File: src/rtl/siso_pkg.sv
// siso_pkg: shared types and constants for the serial frame scheduler
//   sched_state_t : scheduler FSM states
//   REQ_CNT       : number of requesters sharing the lane
//   ID_W          : width of a requester index
package siso_pkg;
    typedef enum logic [1:0] {IDLE, SHIFT, GAP} sched_state_t;
    localparam int REQ_CNT = 2;
    localparam int ID_W = 1;
endpackage

File: src/rtl/siso_lane.sv
// siso_lane: N-bit parallel-load shift register driving one serial bit
//   clk, rst  : clock, synchronous active-high reset
//   load      : capture din
//   shift_en  : advance one bit in the direction given by msb_first
//   msb_first : 1 = emit from bit N-1 downwards, 0 = from bit 0 upwards
//   din       : parallel word
//   sout_bit  : current head bit of the register
module siso_lane #(
    parameter int N = 4
) (
    input  logic         clk,
    input  logic         rst,
    input  logic         load,
    input  logic         shift_en,
    input  logic         msb_first,
    input  logic [N-1:0] din,
    output logic         sout_bit
);
    logic [N-1:0] sr;
    always_ff @(posedge clk) begin
        if (rst) sr <= '0;
        else if (load) sr <= din;
        else if (shift_en) sr <= msb_first ? {sr[N-2:0], 1'b0} : {1'b0, sr[N-1:1]};
    end
    assign sout_bit = msb_first ? sr[N-1] : sr[0];
endmodule

File: src/rtl/siso_frame_sched.sv
// siso_frame_sched: round-robin scheduler sharing one serial lane between two requesters
//   clk, rst          : clock, synchronous active-high reset
//   req_valid         : per-requester word offered
//   req_data0/1       : requester words
//   req_msb_first     : per-requester bit order
//   req_ready         : one-hot combinational accept, only in IDLE
//   sout, sout_valid  : serial data and its qualifier
//   frame_start/last  : first / last bit strobes
//   grant_id          : owner of the current or most recent frame
//   busy              : scheduler not idle
module siso_frame_sched
    import siso_pkg::*;
#(
    parameter int N = 4,
    parameter int GAP = 1
) (
    input  logic               clk,
    input  logic               rst,
    input  logic [REQ_CNT-1:0] req_valid,
    input  logic [N-1:0]       req_data0,
    input  logic [N-1:0]       req_data1,
    input  logic [REQ_CNT-1:0] req_msb_first,
    output logic [REQ_CNT-1:0] req_ready,
    output logic               sout,
    output logic               sout_valid,
    output logic               frame_start,
    output logic               frame_last,
    output logic [ID_W-1:0]    grant_id,
    output logic               busy
);
    localparam int CW = $clog2(N);
    sched_state_t state;
    logic [CW-1:0] cnt;
    logic [3:0] gcnt;
    logic rr_last, order, lane_bit, xfer, sel, shifting, last_bit;
    // Contention goes to the requester that did not win last time.
    assign req_ready = (state != IDLE) ? 2'b00 :
                       (&req_valid) ? (rr_last ? 2'b01 : 2'b10) : req_valid;
    assign xfer = |(req_valid & req_ready);
    assign sel = req_ready[1];
    assign shifting = state == SHIFT;
    assign last_bit = shifting && cnt == CW'(N - 1);
    siso_lane #(.N(N)) u_lane (
        .clk(clk),
        .rst(rst),
        .load(xfer),
        .shift_en(shifting),
        .msb_first(order),
        .din(sel ? req_data1 : req_data0),
        .sout_bit(lane_bit)
    );
    always_ff @(posedge clk) begin
        if (rst) begin
            state <= IDLE;
            cnt <= '0;
            gcnt <= '0;
            rr_last <= 1'b1;
            grant_id <= '0;
            order <= 1'b0;
        end else if (state == IDLE) begin
            if (xfer) begin
                state <= SHIFT;
                cnt <= '0;
                rr_last <= sel;
                grant_id <= sel;
                order <= req_msb_first[sel];
            end
        end else if (shifting) begin
            if (last_bit) begin
                state <= (GAP > 0) ? siso_pkg::GAP : IDLE;
                gcnt <= '0;
            end else cnt <= cnt + 1'b1;
        end else begin
            if (gcnt == 4'(GAP - 1)) state <= IDLE;
            else gcnt <= gcnt + 4'd1;
        end
    end
    assign sout = shifting & lane_bit;
    assign sout_valid = shifting;
    assign frame_start = shifting && cnt == '0;
    assign frame_last = last_bit;
    assign busy = state != IDLE;
endmodule

File: config.mk
export PLATFORM = ihp-sg13g2
export DESIGN_NAME = siso_frame_sched
export DESIGN_NICKNAME = d
export VERILOG_FILES = /design/src/rtl/siso_pkg.sv /design/src/rtl/siso_lane.sv /design/src/rtl/siso_frame_sched.sv
export SDC_FILE = /design/constraint.sdc
export NUM_CORES = 1
export LEC_CHECK = 0
export ABC_AREA = 1
export BUFFER_PORTS_ARGS = -buffer_cell sg13g2_buf_1
export CORE_MARGIN = 22
export CORE_UTILIZATION = 30
export CTS_BUF_LIST = sg13g2_buf_8
export DETAILED_ROUTE_END_ITERATION = 10
export SLEW_MARGIN = 20
export SYNTH_ARGS = -nofsm -noshare
export SYNTH_HDL_FRONTEND = slang
export SYNTH_HIERARCHICAL = 1
export SYNTH_SLANG_ARGS = --single-unit
File: constraint.sdc
create_clock -name clk -period 1.3 [get_ports clk]
set_input_delay 0.195 -clock clk [delete_from_list [all_inputs] [get_ports clk]]
set_output_delay 0.195 -clock clk [all_outputs]
set_load 0.02 [all_outputs]
* Word-level counts from Yosys, hierarchy flattened
Index checks and enable logic that the tools add are counted.
W data, S select, Z words.
** Storage, ports and cells
- Output and inout port bits :: 8
- Logic and storage cells :: 57
- Input bits :: 14
- Flip-flop bits (word level) :: 15
** Operators by class
- Equality and inequality tests :: 7
- Bitwise operators :: 3
- Reduce and logical (&&, ||, !) cells :: 15
- Magnitude comparators :: 1
- Mux-type cells :: 22
- Add/sub/neg operators :: 2
** Operators by type and width (number)
- $mux W4 :: 7
- $mux W2 :: 12
- $reduce_and A3 Y1 :: 3
- $reduce_bool A2 Y1 :: 3
- $add A4 B1 Y4 const B :: 1
- $logic_not A2 Y1 :: 2
- $logic_not A4 Y1 :: 1
- $ne A2 B1 Y1 const B :: 2
- $ne A2 B2 Y1 const B :: 2
- $reduce_and A2 Y1 :: 2
- $mux W1 :: 3
- $ne A3 B2 Y1 const B :: 1
- $reduce_bool A3 Y1 :: 1
- $add A2 B1 Y2 const B :: 1
- $and A2 B2 Y2 :: 1
- $eq A2 B1 Y1 const B :: 1
- $eq A2 B2 Y1 const B :: 1
- $logic_and A1 B1 Y1 :: 2
- $lt A1 B2 Y1 const B :: 1
- $reduce_or A2 Y1 :: 1
- $and A1 B1 Y1 :: 1
- $not A1 Y1 :: 1

* Logic depth before layout (Yosys ltp)
Gate-level depths: netlist of the first run.
- Word-level depth :: 7
- Depth in mapped cells :: 9
- Gate-level depth less buffers :: 9

* Hierarchy
The synthesis of the first run kept the hierarchy.
** Modules (own cells, without submodules)
- siso_frame_sched :: instances 1, area an instance 1239.2 µm², seq. area each 538.9 µm², cells an instance 90
- siso_lane :: instances 1, area an instance 479.0 µm², seq. area each 196.0 µm², cells an instance 40

* Worst setup path before layout of the first run
No wires, ideal clock.
- Path type :: reg-to-reg
- Start :: register state[1]
- End :: register u_lane.sr[3]
- Path buffers :: 0
- Stages on the path, launching flop included :: 9
- Path slack :: 0.357 ns
- Data arrival time :: 0.826 ns
- Setup time :: 0.117 ns
- Clock period less this slack :: 0.943 ns
- Required time :: 1.183 ns
- Cells stage by stage :: dfrbpq_1 > nor2_2 > nand3_1 > nand2_2 > nor2_2 > nand2_1 > nand2_1 > nor2_1 > nor2_1
** Between the ends
- Longest elaborated chain between the ends :: 5
- Elaborated cells between the ends (all ways) :: 8
- Classes of those cells :: eq/ne (1); mux (3); bitwise (1); reduce/logical (3)
** Ends and longest elaborated chain
- start, declared :: line siso_frame_sched.sv:32 : sched_state_t state;
- start signal, assigned :: line siso_frame_sched.sv:70 : state <= (GAP > 0) ? siso_pkg::GAP : IDLE;
- $reduce_bool A2 Y1 * :: line siso_frame_sched.sv:37 : assign req_ready = (state != IDLE) ? 2'b00 :
- $mux W2 * :: line siso_frame_sched.sv:37
- $and A2 B2 Y2 * :: line siso_frame_sched.sv:39 : assign xfer = |(req_valid & req_ready);
- $reduce_or A2 Y1 * :: line siso_frame_sched.sv:39
- via xfer :: line siso_frame_sched.sv:35 : logic rr_last, order, lane_bit, xfer, sel, shifting, last_bit;
- $mux W4 / $reduce_bool A2 Y1 (equally long branches)
- end signal, assigned :: line siso_lane.sv:22 : else if (load) sr <= din;
- end signal, assigned :: line siso_lane.sv:23 : else if (shift_en) sr <= msb_first ? {sr[N-2:0], 1'b0} : {1'b0, sr[N-1:1]};
- end, declared :: line siso_lane.sv:19 : logic [N-1:0] sr;
Mark *: on every way through the listed nets, which the timed path passes. The rest lies on a longest branch.
A chain may end at the register's enable or synchronous reset.

* Worst setup path in the final report of the first run
- Start :: register state[1]
- End :: output req_ready[1]
** Between the ends
- Longest elaborated chain between the ends :: 2
** Ends and longest elaborated chain
- $reduce_bool A2 Y1 :: line siso_frame_sched.sv:37
- $mux W2 :: line siso_frame_sched.sv:37
- end, declared :: line siso_frame_sched.sv:23 : output logic [REQ_CNT-1:0] req_ready,
Every way passes these cells.

==> results.ini, run 1 <==
[status]
status = finished clean

[critical_path]
reg2reg_slack_ns = 0.26
critPathLaunchType = flip-flop
max_stage_delay_ns = 0.21
timing_worst_setup_path_type = reg -> out
reg2reg_to = u_lane/sr[3]$_SDFFE_PP0P_
crit_slowest_cell = dfrbpq_1
worstPathArrival_ns = 0.97
reg2reg_from = state[1]$_SDFFE_PP0P_
cp_num_buf_inv = 4
cp_max_fo = 6
ff2ff_path_depth = 9
path_delay_family = buffers and inverters
crit_required_ns = 1.11
crit_chain = nor2_2 -> nand3_1 -> buf_2 -> buf_1 -> inv_1 -> buf_1
cp_common_cell = buf_1
crit_cells = 6
cp-end-kind = primary output

[layout]
antenna_cells = 0
syn2layout_area_growth_pct = 22.9
fillers = 371
fin_nets = 189
drive_gt1_frac = 0.0920

[die]
die_area_mm2 = 0.0143
std_cell_rows = 19
die-height_um = 120
nWellTaps = 0
die_w_um = 120
start_util = 0.317
ios = 22
coreArea_mm2 = 0.00541

[clocking]
worst_setup_hold_path_clk_slew_ns = 0.02
h-tree-depth = 2
cts_buffer_depth = 2
ctsResizeCount = 0
cts_root_buf = buf_8
postCtsSetupBuffers = 0
cts.sinks = 15
cts_buffers = 5
cts_tree = built
holdBufCountCts = 0
clk_latency_ns = 0.14

[drt]
drt-metal2-wl_mm = 1.49
postRouteAntennaNets = 0
via_per_inst = 5.04
vias = 877
routed_wl_mm = 3.16
metal3_length_mm = 1.62
drc_errors = 0
wire_per_inst_um = 18.1
dr_wl_metal4_um = 42
first_pass_iters = 4
routed.top_layer = Metal4
drt_iter0_drc = 30

[sta]
finalHoldViolations = 0
final-setup-viol-count = 0
drv_fanout = 0
fmax_ghz = 0.856
worstMarginPinSlew_ns = 0.174
period_minus_slack_ns = 1.17
hold_ws_ns = 0.250
slew-limit-headroom = 0.931
rsz0062_at_grt = no
finalSetupTns_ns = 0
fin_crit_sh = 0.899
drv_slew = 0
fin_skew_ns = 0.00108

[yosys]
netlist_area_mm2 = 0.00172
yosys.cell_types.count = 20
yosys.area.top_type = dfrbpq_1
syn_inst = 130
syn-mean-instance-area_um2 = 13.2
ys_ff_latch = 15
ys_seq_area_frac = 0.428
synth_top_area_frac = 0.428
yosysWarnings = 4
synthTopCellsByCount = nand2_1 (30), inv_1 (16), dfrbpq_1 (15)
ys.flop_type = dfrbpq_1
synth_area_leaders = dfrbpq_1 (43%), nand2_1 (13%), a21oi_1 (7.4%)
yosysMostFrequentCell = nand2_1

[global_route]
antenna_found_initial = 0
grt_max_degree = 9
grt_pass1_vias = 916
grt_pass1_wl_mm = 5.17
grt_usage = 0.0337
grt-ovfl-total = 0

[min_path]
hold_path_class = in -> reg
holdPathEnd = gcnt[1]$_SDFFE_PP0P_
worstHoldStart = rst
worstHoldPathCells = 2

[power_and_ir_drop]
power_leakage_nw = 210
cellPowerDensity_mw_per_mm2 = 622
irDropWorstVdd_uv = 6850

[place]
io_buffers = 21
gp_congestion = 0.551
place_hpwl_mm = 2.55

[job]
maxCapViolCount = 0

[area by class of cell]
class / count / area (um^2) / share of cell area
inverter: 19 / 116 / 0.0550
tie: 15 / 109 / 0.0515
sequential: 15 / 735 / 0.348
timing repair buffer: 26 / 191 / 0.0902
clock inverter: 1 / 5.44 / 0.00258
clock buffer: 5 / 118 / 0.0558
multi-input combinational: 93 / 838 / 0.397
[worst reg2reg max path, delay by kind of cell, from the launching register on]
| kind | cells | stage delay (ns) |
|---|---|---|
| buffers and inverters | 1 | 0.11 |
| flip-flops | 1 | 0.23 |
| AND/OR/NAND/NOR | 8 | 0.58 |
[power breakdown]
part	switching [W]	total, W	internal (W)
clock network	0.000127	0.000411	0.000284
logic	0.000124	0.000206	0.0000822
registers	0.0000235	0.000696	0.000673
total	0.000274	0.00131	0.00104
[cells by family (layout without fill, tap and decap cells)]
group	Yosys count	after routing	share of synthesized area
AOI/OAI and AO/OA	17	17	0.0908
buffers and inverters	20	51	0.0760
DFF	15	15	0.428
muxes	5	5	0.0528
other	2	15	0.00845
and+or+nand+nor	71	71	0.344
[routing by layer]
metal   global-route usage  vias to the layer above
Metal1                   -                      504
Metal2              0.0708                      363
Metal3              0.0642                       10
Metal4                   0                        0
Metal5                   0                        -
[worst max-delay path by stage]
stage	startpoint	slack, ns	to
after global placement	req_valid[0]	0.20	u_lane/sr[0]$_SDFFE_PP0P_
after global routing	state[1]$_SDFFE_PP0P_	0.03	req_ready[1]
after CTS	state[1]$_SDFFE_PP0P_	0.09	req_ready[1]
after detailed placement	req_valid[0]	0.17	u_lane/sr[3]$_SDFFE_PP0P_
final	state[1]$_SDFFE_PP0P_	0.13	req_ready[1]
after floorplan	state[1]$_SDFFE_PP0P_	0.36	u_lane/sr[3]$_SDFFE_PP0P_
[flip-flops by register name (all words and copies together) (netlist names)]
name / cells
gcnt: 4
grant_id: 1
order: 1
u_lane/sr: 4
cnt: 2
rr_last: 1
state: 2
[cells in the final DEF, fill, tap and decap left out]
master and count:
a21oi_1 14, a22oi_1 1, buf_1 25, buf_2 1, buf_8 5, dfrbpq_1 15, inv_1 17, inv_2 1
inv_4 2, mux2_1 5, nand2_1 30, nand2_2 3, nand2b_2 1, nand3_1 14, nand4_1 2, nor2_1 11
nor2_2 2, nor2b_1 5, nor2b_2 1, nor3_1 2, o21ai_1 2, tiehi 15
[stage by stage]
step	std cells	worst slack (ns)	cell area [um^2]	util	power [W]
global placement	168	0.199	1990	0.367	0.000907
global route	174	0.0345	2110	0.390	0.00137
detailed placement	168	0.168	1990	0.367	0.000909
finish	174	0.132	2110	0.390	0.00131
floorplan	143	0.357	1810	-	0.000844
CTS	174	0.0857	2110	0.390	0.00133
Power figures use the tool's default switching activity.
==> inputs of run 2 (changes only) <==
RECOVER_POWER = 25   (was default)
==> results.ini, run 2 (synthesis results as in run 1) <==
[status]
status = finished clean

[clocking]
cts_tree = built
cts_buffer_depth = 2
cts.sinks = 15
cts_root_buf = buf_8
worst_setup_hold_path_clk_slew_ns = 0.02
cts_buffers = 5
h-tree-depth = 2
postCtsSetupBuffers = 0
clk_latency_ns = 0.14

[sta]
worstMarginPinSlew_ns = 0.173
final-setup-viol-count = 0
slew-limit-headroom = 0.931
drv_slew = 0
finalHoldViolations = 0
period_minus_slack_ns = 1.17
finalSetupTns_ns = 0
fin_skew_ns = 0.00105
rsz0062_at_grt = no
fmax_ghz = 0.855
drv_fanout = 0
fin_crit_sh = 0.899

[layout]
fin_nets = 189
fin_util = 0.390
fillers = 371
final_cell_mix = nand2_1 (31), buf_1 (25), inv_1 (17)
final_area_mm2 = 0.00211
drive_gt1_frac = 0.0862
final_common_cell = nand2_1
syn2layout_area_growth_pct = 22.7
antenna_cells = 0
seqCellArea_um2 = 735
multi_input_area_um2 = 835
fin_cells = 174
reg_top3 = gcnt: 4 flops, u_lane/sr: 4 flops

[global_route]
grt-ovfl-total = 0
grt_max_degree = 9
antenna_found_initial = 0
grt_pass1_wl_mm = 5.17
grt_pass1_vias = 916
grt_usage = 0.0337

[critical_path]
reg2reg_from = state[1]$_SDFFE_PP0P_
critPathLaunchType = flip-flop
reg2reg_slack_ns = 0.26
critPathLaunch = state[1]$_SDFFE_PP0P_
reg2reg_to = u_lane/sr[3]$_SDFFE_PP0P_
crit_chain = nor2_2 -> nand3_1 -> buf_2 -> buf_1 -> inv_1 -> buf_1
ff2ff_path_depth = 9
cp_common_cell = buf_1
crit_required_ns = 1.11
timing_worst_setup_path_type = reg -> out
cp_max_fo = 6
cp-end-kind = primary output
worstPathArrival_ns = 0.97
max_stage_delay_ns = 0.21
crit_slowest_cell = dfrbpq_1

[place]
io_buffers = 21
place_inst = 168
place_hpwl_mm = 2.55
dpl_cell_area_mm2 = 0.00199
gp_congestion = 0.551

[drt]
wire_per_inst_um = 18.1
routed_wl_mm = 3.14
drt_iter0_drc = 30
vias = 875
via_per_inst = 5.03
postRouteAntennaNets = 0
drc_errors = 0
first_pass_iters = 4

[min_path]
hold_path_class = in -> reg
holdPathEnd = gcnt[1]$_SDFFE_PP0P_
worstHoldPathCells = 2
worstHoldStart = rst

[power_and_ir_drop]
power_leakage_nw = 211
irDropWorstVdd_uv = 7600
cellPowerDensity_mw_per_mm2 = 623

[die]
ios = 22
coreArea_mm2 = 0.00541
die-height_um = 120
start_util = 0.317
std_cell_rows = 19
die_area_mm2 = 0.0143
nWellTaps = 0
die_w_um = 120

[job]
maxCapViolCount = 0

[run 2: metal layers]
| metal | global-route usage | routed length [um] | vias to the layer above |
|---|---|---|---|
| Metal5 | 0 | 0 | - |
| Metal4 | 0 | 26 | 0 |
| Metal3 | 0.0642 | 1620 | 10 |
| Metal2 | 0.0708 | 1500 | 361 |
| Metal1 | - | - | 504 |
[run 2: worst max path at each step]
stage	slack, ns	endpoint	cells past startpoint
2_1_floorplan	0.36	u_lane/sr[3]$_SDFFE_PP0P_	8
3_3_place_gp	0.20	u_lane/sr[0]$_SDFFE_PP0P_	10
3_5_place_dp	0.17	u_lane/sr[3]$_SDFFE_PP0P_	10
4_1_cts	0.09	req_ready[1]	6
5_1_grt	0.03	req_ready[1]	6
6_report	0.13	req_ready[1]	6
[run 2: area by class of cell]
class / count / share of cell area
clock buffers: 5 / 0.0559
clock inverters: 1 / 0.00258
inverters: 19 / 0.0551
multi-input cells: 93 / 0.396
flip-flops and latches: 15 / 0.349
tie cells: 15 / 0.0516
repair buffers: 26 / 0.0904
[run 2: stage by stage]
step           total power (W)  hold slack (ns)  setup WS [ns]
2_1_floorplan         0.000844            0.248          0.357
3_3_place_gp          0.000907            0.309          0.199
3_5_place_dp          0.000909            0.302          0.168
4_1_cts                0.00133            0.253         0.0857
5_1_grt                0.00137            0.260         0.0348
6_report               0.00131            0.251          0.131
[run 2: repair_timing]
action	4_1_cts	5_1_grt
hold endpoints to repair	0	0
hold buffers	0	0
resized for setup	0	1
setup endpoints to repair	0	1
[run 2: worst max-delay path: cells and delay by family, from the launching register on]
family	cells	cell delay (ns)
buf+inv	4	0.40
simple gates	2	0.22
flops	1	0.21
[run 2: power by group]
group | internal, W | total (W) | switching (W)
clock | 0.000284 | 0.000413 | 0.000128
combinational | 0.0000815 | 0.000205 | 0.000123
sequential | 0.000673 | 0.000696 | 0.0000230
==> inputs of run 3 (changes only) <==
CTS_BUF_LIST = sg13g2_buf_4   (was sg13g2_buf_8)
==> results.ini, run 3 (synthesis results as in run 1) <==
[place]
pre_cts_ws_ns = 0.168
place_inst = 168
gp_congestion = 0.551
io_buffers = 21
place_hpwl_mm = 2.55

[critical_path]
cp_common_cell = buf_2
critPathLaunchType = flip-flop
crit_chain = nor2_2 -> nand3_1 -> buf_2 -> buf_1 -> inv_1 -> buf_2
max_stage_delay_ns = 0.22
cp-end-kind = primary output
worstPathArrival_ns = 1.00
reg2reg_to = u_lane/sr[0]$_SDFFE_PP0P_
timing_worst_setup_path_type = reg -> out
crit_cells = 6
crit_required_ns = 1.11
crit_slowest_cell = dfrbpq_1
path_delay_family = buffers and inverters
cp_num_buf_inv = 4
reg2reg_slack_ns = 0.26
ff2ff_path_depth = 9
reg2reg_from = state[1]$_SDFFE_PP0P_
cp_max_fo = 6

[min_path]
worstHoldPathCells = 2
hold_path_class = in -> reg
holdPathEnd = gcnt[1]$_SDFFE_PP0P_
worstHoldStart = rst

[sta]
final-setup-viol-count = 0
fin_skew_ns = 0.00290
setup_ws_ns = 0.107
drv_slew = 0
slew-limit-headroom = 0.931
fin_crit_sh = 0.918
worstMarginPinSlew_ns = 0.173
finalHoldViolations = 0
fmax_ghz = 0.838
finalSetupTns_ns = 0
rsz0062_at_grt = no
period_minus_slack_ns = 1.19
drv_fanout = 0

[drt]
routed_wl_mm = 3.16
wire_per_inst_um = 18.0
first_pass_iters = 4
vias = 890
postRouteAntennaNets = 0
drt_iter0_drc = 33
drc_errors = 0
via_per_inst = 5.09

[clocking]
cts.sinks = 15
clk_latency_ns = 0.18
cts_root_buf = buf_4
cts_buffers = 5
h-tree-depth = 2
cts_tree = built
worst_setup_hold_path_clk_slew_ns = 0.03
cts_buffer_depth = 2
holdBufCountCts = 0

[layout]
fin_util = 0.383
final_cell_mix = nand2_1 (31), buf_1 (25), inv_1 (17)
drive_gt1_frac = 0.0914
final_common_cell = nand2_1
seqCellArea_um2 = 735
reg_top3 = gcnt: 4 flops, u_lane/sr: 4 flops
fin_cells = 175
syn2layout_area_growth_pct = 20.6
multi_input_area_um2 = 835
fin_nets = 190
fillers = 371
antenna_cells = 0

[power_and_ir_drop]
power_leakage_nw = 212
switching_share = 0.219
pwr-share-clk = 0.215
cellPowerDensity_mw_per_mm2 = 555
netSwitchingPower_w = 0.000252
power.total_w = 0.00115
irDropWorstVdd_uv = 6720
pwr-share-comb = 0.182
power_frac_seq = 0.603
intPower_w = 0.000898

[die]
coreArea_mm2 = 0.00541
start_util = 0.317
ios = 22
nWellTaps = 0
die_w_um = 120
die_area_mm2 = 0.0143
die-height_um = 120
std_cell_rows = 19

[job]
maxCapViolCount = 0

[global_route]
grt_usage = 0.0334
grt_pass1_wl_mm = 5.14
grt_pass1_vias = 916
grt-ovfl-total = 0
grt_max_degree = 9
antenna_found_initial = 0

[status]
status = finished clean

## run 3: cell types whose count changed in the layout (fill, tap and decap cells not counted)
cell,previous run,this run
buf_4,0,5
buf_8,5,0
buf_2,1,2
## run 3: area by class of cell
type	count	area share
Clock buffer	5	0.0350
Clock inverter	1	0.00263
Inverter	19	0.0560
Multi-Input combinational cell	93	0.403
Sequential cell	15	0.355
Tie cell	15	0.0525
Timing Repair Buffer	27	0.0963
## run 3: worst register-to-register path, stage delays in order (launching register included)
cell and delay [ns]:
dfrbpq_1 0.24, nor2_2 0.09, nand3_1 0.05, buf_2 0.11, nand2_2 0.14, nor2_2 0.12, nand2_1 0.06, nand2_1 0.04
nor2_1 0.04, nor2_1 0.05
## run 3: what timing repair did
| item | 4_1_cts | 5_1_grt |
|---|---|---|
| setup buffers | 0 | 1 |
| resized for setup | 0 | 2 |
| setup endpoints to repair | 0 | 1 |
## run 3: metrics by stage
stage / hold slack, ns / cell area, um^2
2_1_floorplan: 0.248 / 1810
3_3_place_gp: 0.309 / 1990
3_5_place_dp: 0.302 / 1990
4_1_cts: 0.207 / 2060
5_1_grt: 0.207 / 2070
6_report: 0.208 / 2070
## run 3: power by group through the flow
| stage | Clock [W] | Sequential (W) | Combinational, W |
|---|---|---|---|
| 2_1_floorplan | 0 | 0.000695 | 0.000149 |
| 3_3_place_gp | 0 | 0.000702 | 0.000206 |
| 3_5_place_dp | 0 | 0.000701 | 0.000207 |
| 4_1_cts | 0.000258 | 0.000695 | 0.000208 |
| 5_1_grt | 0.000279 | 0.000697 | 0.000236 |
| 6_report | 0.000247 | 0.000694 | 0.000209 |
## run 3: how the worst max path moves through the flow
| stage | from | end | slack [ns] |
|---|---|---|---|
| detailed placement | req_valid[0] | u_lane/sr[3]$_SDFFE_PP0P_ | 0.17 |
| CTS | state[1]$_SDFFE_PP0P_ | req_ready[1] | 0.04 |
| global placement | req_valid[0] | u_lane/sr[0]$_SDFFE_PP0P_ | 0.20 |
| floorplan | state[1]$_SDFFE_PP0P_ | u_lane/sr[3]$_SDFFE_PP0P_ | 0.36 |
| global route | state[1]$_SDFFE_PP0P_ | req_ready[1] | 0.01 |
| finish | state[1]$_SDFFE_PP0P_ | req_ready[1] | 0.11 |
## run 3: metal layers
layer | vias up | wire length (um) | track usage
Metal4 | 0 | 28 | 0
Metal5 | - | 0 | 0
Metal2 | 377 | 1510 | 0.0742
Metal3 | 8 | 1620 | 0.0607
Metal1 | 505 | - | -
